## src/rtl/conv_feed_fifo.sv

```systemverilog
// Show-ahead pixel FIFO feeding the 3x3 convolution stage, with a per-frame
// pop counter that holds the stream at every WIDTH x WIDTH frame boundary.
module conv_feed_fifo #(
    parameter int DATA_WIDTH = 32,
    parameter int WIDTH      = 7,
    parameter int ADDR_WIDTH = 6
) (
    input  logic                  clk,
    input  logic                  rst,
    input  logic                  wr_en,
    input  logic [DATA_WIDTH-1:0] wr_data,
    output logic                  full,
    output logic [DATA_WIDTH-1:0] o_data,
    output logic                  valid_out,
    output logic                  fifo_busy,
    input  logic                  rd_req,
    input  logic                  frame_start,
    output logic                  frame_done,
    output logic [ADDR_WIDTH:0]   level,
    output logic                  ovf_err,
    output logic                  unf_err
);

    localparam int DEPTH     = 1 << ADDR_WIDTH;
    localparam int FRAME_PIX = WIDTH * WIDTH;
    localparam int CNT_W     = (FRAME_PIX > 1) ? $clog2(FRAME_PIX) : 1;
    localparam logic [CNT_W-1:0] LAST_PIX = CNT_W'(FRAME_PIX - 1);

    typedef enum logic {
        ST_HOLD,
        ST_STREAM
    } state_t;

    state_t                  state;
    state_t                  state_next;
    logic [CNT_W-1:0]        pix_cnt;
    logic [CNT_W-1:0]        pix_cnt_next;
    logic                    frame_done_next;

    logic [ADDR_WIDTH:0]     wr_ptr;
    logic [ADDR_WIDTH:0]     rd_ptr;
    logic [DATA_WIDTH-1:0]   mem [DEPTH];

    logic                    empty;
    logic                    frame_hold;
    logic                    do_wr;
    logic                    do_rd;

    // Extra pointer MSB distinguishes full from empty when the low bits match.
    assign empty      = (wr_ptr == rd_ptr);
    assign full       = (wr_ptr[ADDR_WIDTH-1:0] == rd_ptr[ADDR_WIDTH-1:0]) &&
                        (wr_ptr[ADDR_WIDTH] != rd_ptr[ADDR_WIDTH]);
    assign level      = wr_ptr - rd_ptr;

    assign frame_hold = (state == ST_HOLD);
    assign o_data     = mem[rd_ptr[ADDR_WIDTH-1:0]];
    assign valid_out  = ~empty;
    assign fifo_busy  = empty | frame_hold;

    assign do_wr      = wr_en & ~full;
    assign do_rd      = rd_req & valid_out & ~fifo_busy;

    // NOTE: storage has no reset; emptiness is tracked by the pointers alone,
    // so clearing the array would only cost reset fan-out.
    always_ff @(posedge clk) begin
        if (do_wr) begin
            mem[wr_ptr[ADDR_WIDTH-1:0]] <= wr_data;
        end
    end

    // NOTE: every clocked block uses non-blocking assignments so all state
    // updates see the same pre-edge values regardless of evaluation order.
    always_ff @(posedge clk or posedge rst) begin
        if (rst) begin
            wr_ptr  <= '0;
            rd_ptr  <= '0;
            ovf_err <= 1'b0;
            unf_err <= 1'b0;
        end else begin
            if (do_wr) begin
                wr_ptr <= wr_ptr + 1'b1;
            end
            if (do_rd) begin
                rd_ptr <= rd_ptr + 1'b1;
            end
            if (wr_en && full) begin
                ovf_err <= 1'b1;
            end
            if (rd_req && fifo_busy) begin
                unf_err <= 1'b1;
            end
        end
    end

    always_ff @(posedge clk or posedge rst) begin
        if (rst) begin
            state      <= ST_HOLD;
            pix_cnt    <= '0;
            frame_done <= 1'b0;
        end else begin
            state      <= state_next;
            pix_cnt    <= pix_cnt_next;
            frame_done <= frame_done_next;
        end
    end

    // NOTE: defaults first so no path through the case leaves a signal
    // unassigned and infers a latch.
    always_comb begin
        state_next      = state;
        pix_cnt_next    = pix_cnt;
        frame_done_next = 1'b0;
        unique case (state)
            ST_HOLD: begin
                if (frame_start) begin
                    state_next   = ST_STREAM;
                    pix_cnt_next = '0;
                end
            end
            ST_STREAM: begin
                // frame_start is ignored here, so a coincident last pop wins.
                if (do_rd) begin
                    if (pix_cnt == LAST_PIX) begin
                        state_next      = ST_HOLD;
                        pix_cnt_next    = '0;
                        frame_done_next = 1'b1;
                    end else begin
                        pix_cnt_next = pix_cnt + 1'b1;
                    end
                end
            end
            default: begin
                state_next = ST_HOLD;
            end
        endcase
    end

endmodule
```

## config.mk

```make
export PLATFORM = ihp-sg13g2
export DESIGN_NAME = conv_feed_fifo
export DESIGN_NICKNAME = d
export VERILOG_FILES = /design/src/rtl/conv_feed_fifo.sv
export SDC_FILE = /design/constraint.sdc
export NUM_CORES = 2
export LEC_CHECK = 0
export ABC_CLOCK_PERIOD_IN_PS = 3200
export BUFFER_PORTS_ARGS = -buffer_cell sg13g2_buf_4
export CORE_ASPECT_RATIO = 1.25
export CORE_MARGIN = 30
export CORE_UTILIZATION = 62
export CTS_BUF_LIST = sg13g2_buf_4 sg13g2_buf_8
export DETAILED_ROUTE_END_ITERATION = 8
export PLACE_DENSITY = 0.89
export SYNTH_ARGS = -nofsm -noshare
export SYNTH_HDL_FRONTEND = slang
export SYNTH_SLANG_ARGS = --single-unit
```

## constraint.sdc

```tcl
create_clock -name clk -period 3.2 [get_ports clk]
set_input_delay 0.48 -clock clk [delete_from_list [all_inputs] [get_ports clk]]
set_output_delay 0.48 -clock clk [all_outputs]
set_load 0.05 [all_outputs]
```

# ---- Yosys cells after proc, flatten, opt, wreduce, memory -nomap -nowiden
# Memories as Yosys holds them, arrays and structs flattened.
# Index checks and enable logic that the tools add are counted.
dict set report word_totals {
  latch_bits 0
  mem_count 1
  romBits 0
  wordCells 43
  ramBits 2048
  regBits 24
  in_bits 37
  output_inout_bits 45
}
# name depth word_bits rd rd_ports_with_merged_regs write_ports line_no
set mem_list {}
lappend mem_list {mem 64 32 1 0 1 42} ;# logic [DATA_WIDTH-1:0] mem [DEPTH];
dict set report classes {
  n_eq_ne 6
  n_mul 0
  mux 13
  n_addsub 4
  n_shift 0
  n_bitwise 8
  n_reduce_logical 4
  magnitude_cmp 0
  div 0
}
# op n
set op_table {}
lappend op_table {{6-bit 2-to-1 mux} 3}
lappend op_table {{7-bit by 1-bit adder with 7-bit output (second input constant)} 2}
lappend op_table {{6-bit one-hot mux with 2 select lines} 1}
lappend op_table {{1-bit 2-to-1 mux} 8}
lappend op_table {{7-bit equality test} 1}
lappend op_table {{7-bit subtractor} 1}
lappend op_table {{6-bit by 1-bit adder with 6-bit output (second input constant)} 1}
lappend op_table {{6-bit equality test} 1}
lappend op_table {{6-bit equality test (second input constant)} 1}
lappend op_table {{1-bit inverter} 4}
lappend op_table {{1-bit bitwise AND} 3}
lappend op_table {{1-bit logical AND} 3}
lappend op_table {{2-bit by 1-bit != test with 1-bit output (second input constant)} 1}
lappend op_table {{2-bit != test (second input constant)} 1}
lappend op_table {{1-bit one-hot mux with 2 select lines} 1}
lappend op_table {{2-bit AND reduction} 1}
lappend op_table {{1-bit != test} 1}
lappend op_table {{1-bit bitwise OR} 1}

# ---- Depth between registers and ports, before layout
dict set report logic_depth {
  word_depth 6
  mapped_depth 13
  ltp_nobuf 7
}

# ---- Worst setup path after synthesis
# Ideal clock, no wire load.
dict set report synth_path {
  path_type {reg2out}
  from {register rd_ptr[0]}
  to {output o_data[21]}
  setup_slack_ps 1081
  t_arrival_ps 1639
  stages_incl_launch_ff 8
  path_buffers 3
  required_time_ps 2720
  path_cell_list {dfrbpq_1 buf_16 buf_2 buf_2 mux4_1 mux4_1 inv_1 a221oi_1}
}
dict set report synth_via {
  elab_chain_cells 1
}
# element line_no
set synth_lines {}
lappend synth_lines {{from (decl)} 41} ;# logic [ADDR_WIDTH:0] rd_ptr;
lappend synth_lines {{from (signal assigned)} 84} ;# rd_ptr <= rd_ptr + 1'b1;
lappend synth_lines {{memory 64 x 32 bit} n/a}
lappend synth_lines {{to (decl)} 13} ;# output logic [DATA_WIDTH-1:0] o_data,
# Every way passes these cells.

# ---- Worst setup path in the final report
dict set report layout_path {
  from {register rd_ptr[2]}
  to {output o_data[0]}
}
# Same word-level chain as after synthesis.

==> results.py <==
metrics = {
    "grt": {
        "grt_use_total_pct": 12.6,
        "grt_max_degree": 17,
        "grt_overflow": 0,
        "grt_pass1_wl_um": 510000,
        "first_global_vias": 59900,
        "grt_antenna_before_repair": 1,
    },
    "worst_setup_path": {
        "start_kind": "flop",
        "worst-setup-path-type": "flop to output pin",
        "max_stage_delay_ns": 0.35,
        "end_kind": "output pin",
        "crit_buf_inv": 4,
        "r2r_start": "rd_ptr[5]",
        "r2r_cells": 9,
        "cp_top_family": "buffers and inverters",
        "critPathMaxFanout": 8,
        "r2r_slack_ns": 0.27,
        "arrival_ns": 2.51,
        "required_ns": 2.72,
        "r2r-end": "mem[42][0]",
        "cp_slowest_cell": "a22oi_1",
        "cp_cell_sequence": "buf_4 -> buf_1 -> buf_1 -> mux4_1 -> mux4_1 -> a22oi_1 -> nand2_2 -> buf_4",
    },
    "finish": {
        "fin_area_um2": 199000,
        "drive_above_1_share_pct": 9.13,
        "antenna_cells": 0,
        "layout.cells.non_filler": 8624,
        "finalNetCount": 8648,
        "fill_cells": 10800,
        "syn_to_final_growth_pct": 12.7,
        "final_cell_mix": "2,085 x mux2_1, 2,071 x dfrbpq_1, 2,048 x tiehi",
        "layout_commonest_cell": "mux2_1",
    },
    "sta": {
        "drv_fanout": 1,
        "final_hold_viol_count": 0,
        "period_minus_slack_ns": 2.99,
        "timing.fmax_mhz": 335,
        "relSlewSlack_pct": 56.8,
        "finalSetupTns_ns": 0,
        "setup_violations": 0,
        "drv_slew": 0,
        "rsz0062_at_grt": "true",
        "fin_hold_ws_ns": 0.164,
        "tightestPinTransition_ns": 1.08,
        "clock_skew_ns": 0.0261,
        "period_share_pct": 93.4,
    },
    "power": {
        "p_per_area_nw_per_um2": 448,
        "pwr-share-clk_pct": 16.5,
        "internal_power_mw": 69.6,
        "p_seq_share_pct": 55.7,
        "peakVddDrop_v": 0.00853,
        "leakage_nw": 6740,
        "switching_share_pct": 21.9,
        "totalPowerFinal_mw": 89.2,
        "p_comb_share_pct": 27.7,
        "switchingPower_mw": 19.5,
    },
    "min_path": {
        "hold_end": "state",
        "hold_depth": 3,
        "hp-start": "frame_start",
        "worstHoldPathType": "input pin to flop",
    },
    "clock_tree": {
        "clkSinkCount": 2072,
        "cts_tree": "built",
        "ctsLongestPathBuffers": 4,
        "cts_max_level": 6,
        "clk_latency_ns": 0.52,
        "cts-root-buf": "buf_8",
        "cts_buffers": 341,
        "cts.reportedPaths.clkPinSlew_ns": 0.03,
    },
    "floorplanning": {
        "die_area_um2": 353000,
        "die_w_um": 537,
        "die_h_um": 657,
        "fp.coreArea_um2": 283000,
        "tap-cell-count": 0,
        "initial_core_util_pct": 62.4,
        "io_pins": 82,
        "row_count": 157,
    },
    "routing": {
        "routed_via_density": 6.60,
        "drt-initial-drc-count": 3711,
        "wl_per_cell_um": 41.1,
        "drt-pass1-iter-count": 7,
        "wl_um": 355000,
        "vias": 56900,
        "detail-route-antenna-nets": 0,
        "route.detailed.drc": 0,
    },
    "synth": {
        "syn_area_um2": 177000,
        "synth_cells": 5949,
        "synth.distinct_cells": 37,
        "syn_area_per_cell_um2": 29.7,
        "yosysSeqAreaShare_pct": 57.5,
        "yosysWarnings": 1,
        "ys_ff_latch": 2072,
        "ys.flop_type": "dfrbpq_1",
    },
    "placement": {
        "place_congestion": 0.494,
        "place_area_um2": 190000,
        "place_inst": 8264,
        "place.port_buffers": 81,
        "hpwl_um": 261000,
    },
    "status": {
        "failed_checks": "max-fanout violations",
        "status": "finished with violations",
    },
    "run": {
        "drv_cap": 0,
    },
}
==> registers in the layout (all words and copies together) (netlist names) <==
signal,flops
frame_done,1
mem,2048
ovf_err,1
pix_cnt,6
rd_ptr,7
state,1
unf_err,1
wr_ptr,7
==> worst register-to-register path, stage delays in order (launching register included) <==
cell and delay, ns:
dfrbpq_1 0.32, xor2_1 0.23, nor4_2 0.09, nand3_1 0.10, and2_1 0.20, buf_1 0.20, buf_1 0.20, nand3_1 0.80
buf_1 0.45, mux2_1 0.22
==> cell type report <==
class / instances / area [um^2] / area share [%]
tie cells: 2048 / 14900 / 7.46
clock inverters: 3 / 29.0 / 0.0146
inverters: 16 / 88.9 / 0.0446
multi-input cells: 3116 / 65100 / 32.7
repair buffers: 1016 / 9270 / 4.65
flip-flops and latches: 2072 / 102000 / 51.0
clock buffers: 353 / 8330 / 4.18
==> worst max-delay path by stage <==
stage	end	slack (ns)	start	cells after the start
after floorplan	o_data[21]	1.08	rd_ptr[0]	7
final	o_data[0]	0.21	rd_ptr[2]	8
after CTS	o_data[14]	0.003	rd_ptr[1]	9
after global routing	o_data[15]	-0.01	rd_ptr[0]	9
after global placement	mem[45][26]	0.24	rd_ptr[1]	9
after detailed placement	mem[45][26]	0.16	rd_ptr[1]	9
==> kinds of logic (layout without fill, tap and decap cells) <==
family          Yosys count  after routing  synth area share (%)
buf+inv                 760           1388                  5.74
other cells               1           2048               0.00411
simple gates            233            233                  1.20
compound gates          170            170                 0.996
mux                    2687           2687                  34.4
flops                  2072           2072                  57.5
xor+xnor                 26             26                 0.214
==> layer usage <==
| layer | wire length [um] | global-route usage (%) |
|---|---|---|
| Metal2 | 187000 | 31.1 |
| Metal3 | 152000 | 19.7 |
| Metal4 | 14700 | 0.529 |
| Metal5 | 710 | 0.0382 |
==> what timing repair did <==
action,CTS,global route
setup buffers,0,4
gates resized for setup,74,118
setup endpoints to repair,28,35
hold buffers,0,0
pin swaps,4,17
==> cell usage after synthesis, types with 10 or more instances <==
master / number / area share, %
xnor2_1: 16 / 0.13
buf_1: 339 / 1.4
nand2b_1: 37 / 0.19
buf_2: 113 / 0.58
mux2_1: 2085 / 21
buf_16: 14 / 0.36
nand3_1: 38 / 0.20
xor2_1: 10 / 0.082
nor2_1: 38 / 0.16
a221oi_1: 22 / 0.18
nor2b_1: 11 / 0.056
nand2_2: 19 / 0.12
dfrbpq_1: 2072 / 57
buf_8: 209 / 2.8
buf_4: 69 / 0.57
o21ai_1: 71 / 0.36
and2_1: 15 / 0.077
mux4_1: 602 / 13
a22oi_1: 44 / 0.27
inv_1: 16 / 0.049
a21oi_1: 28 / 0.14
nand2_1: 46 / 0.19
==> power by group through the flow <==
| stage | clock (mW) | sequential, mW | combinational (mW) |
|---|---|---|---|
| after floorplan | 0 | 48.6 | 19.5 |
| after global placement | 0 | 49.6 | 23.7 |
| after detailed placement | 0 | 50.0 | 24.2 |
| after CTS | 14.6 | 49.6 | 24.4 |
| after global routing | 15.5 | 50.2 | 26.0 |
| final | 14.7 | 49.7 | 24.7 |
==> metrics by stage <==
stage,setup WS [ns],utilization [%]
final,0.212,70.3
after global routing,-0.0134,70.3
after CTS,0.00290,70.2
after detailed placement,0.162,67.1
after global placement,0.244,67.1
after floorplan,1.08,-
Note: power is estimated with default switching activity, not from simulation.
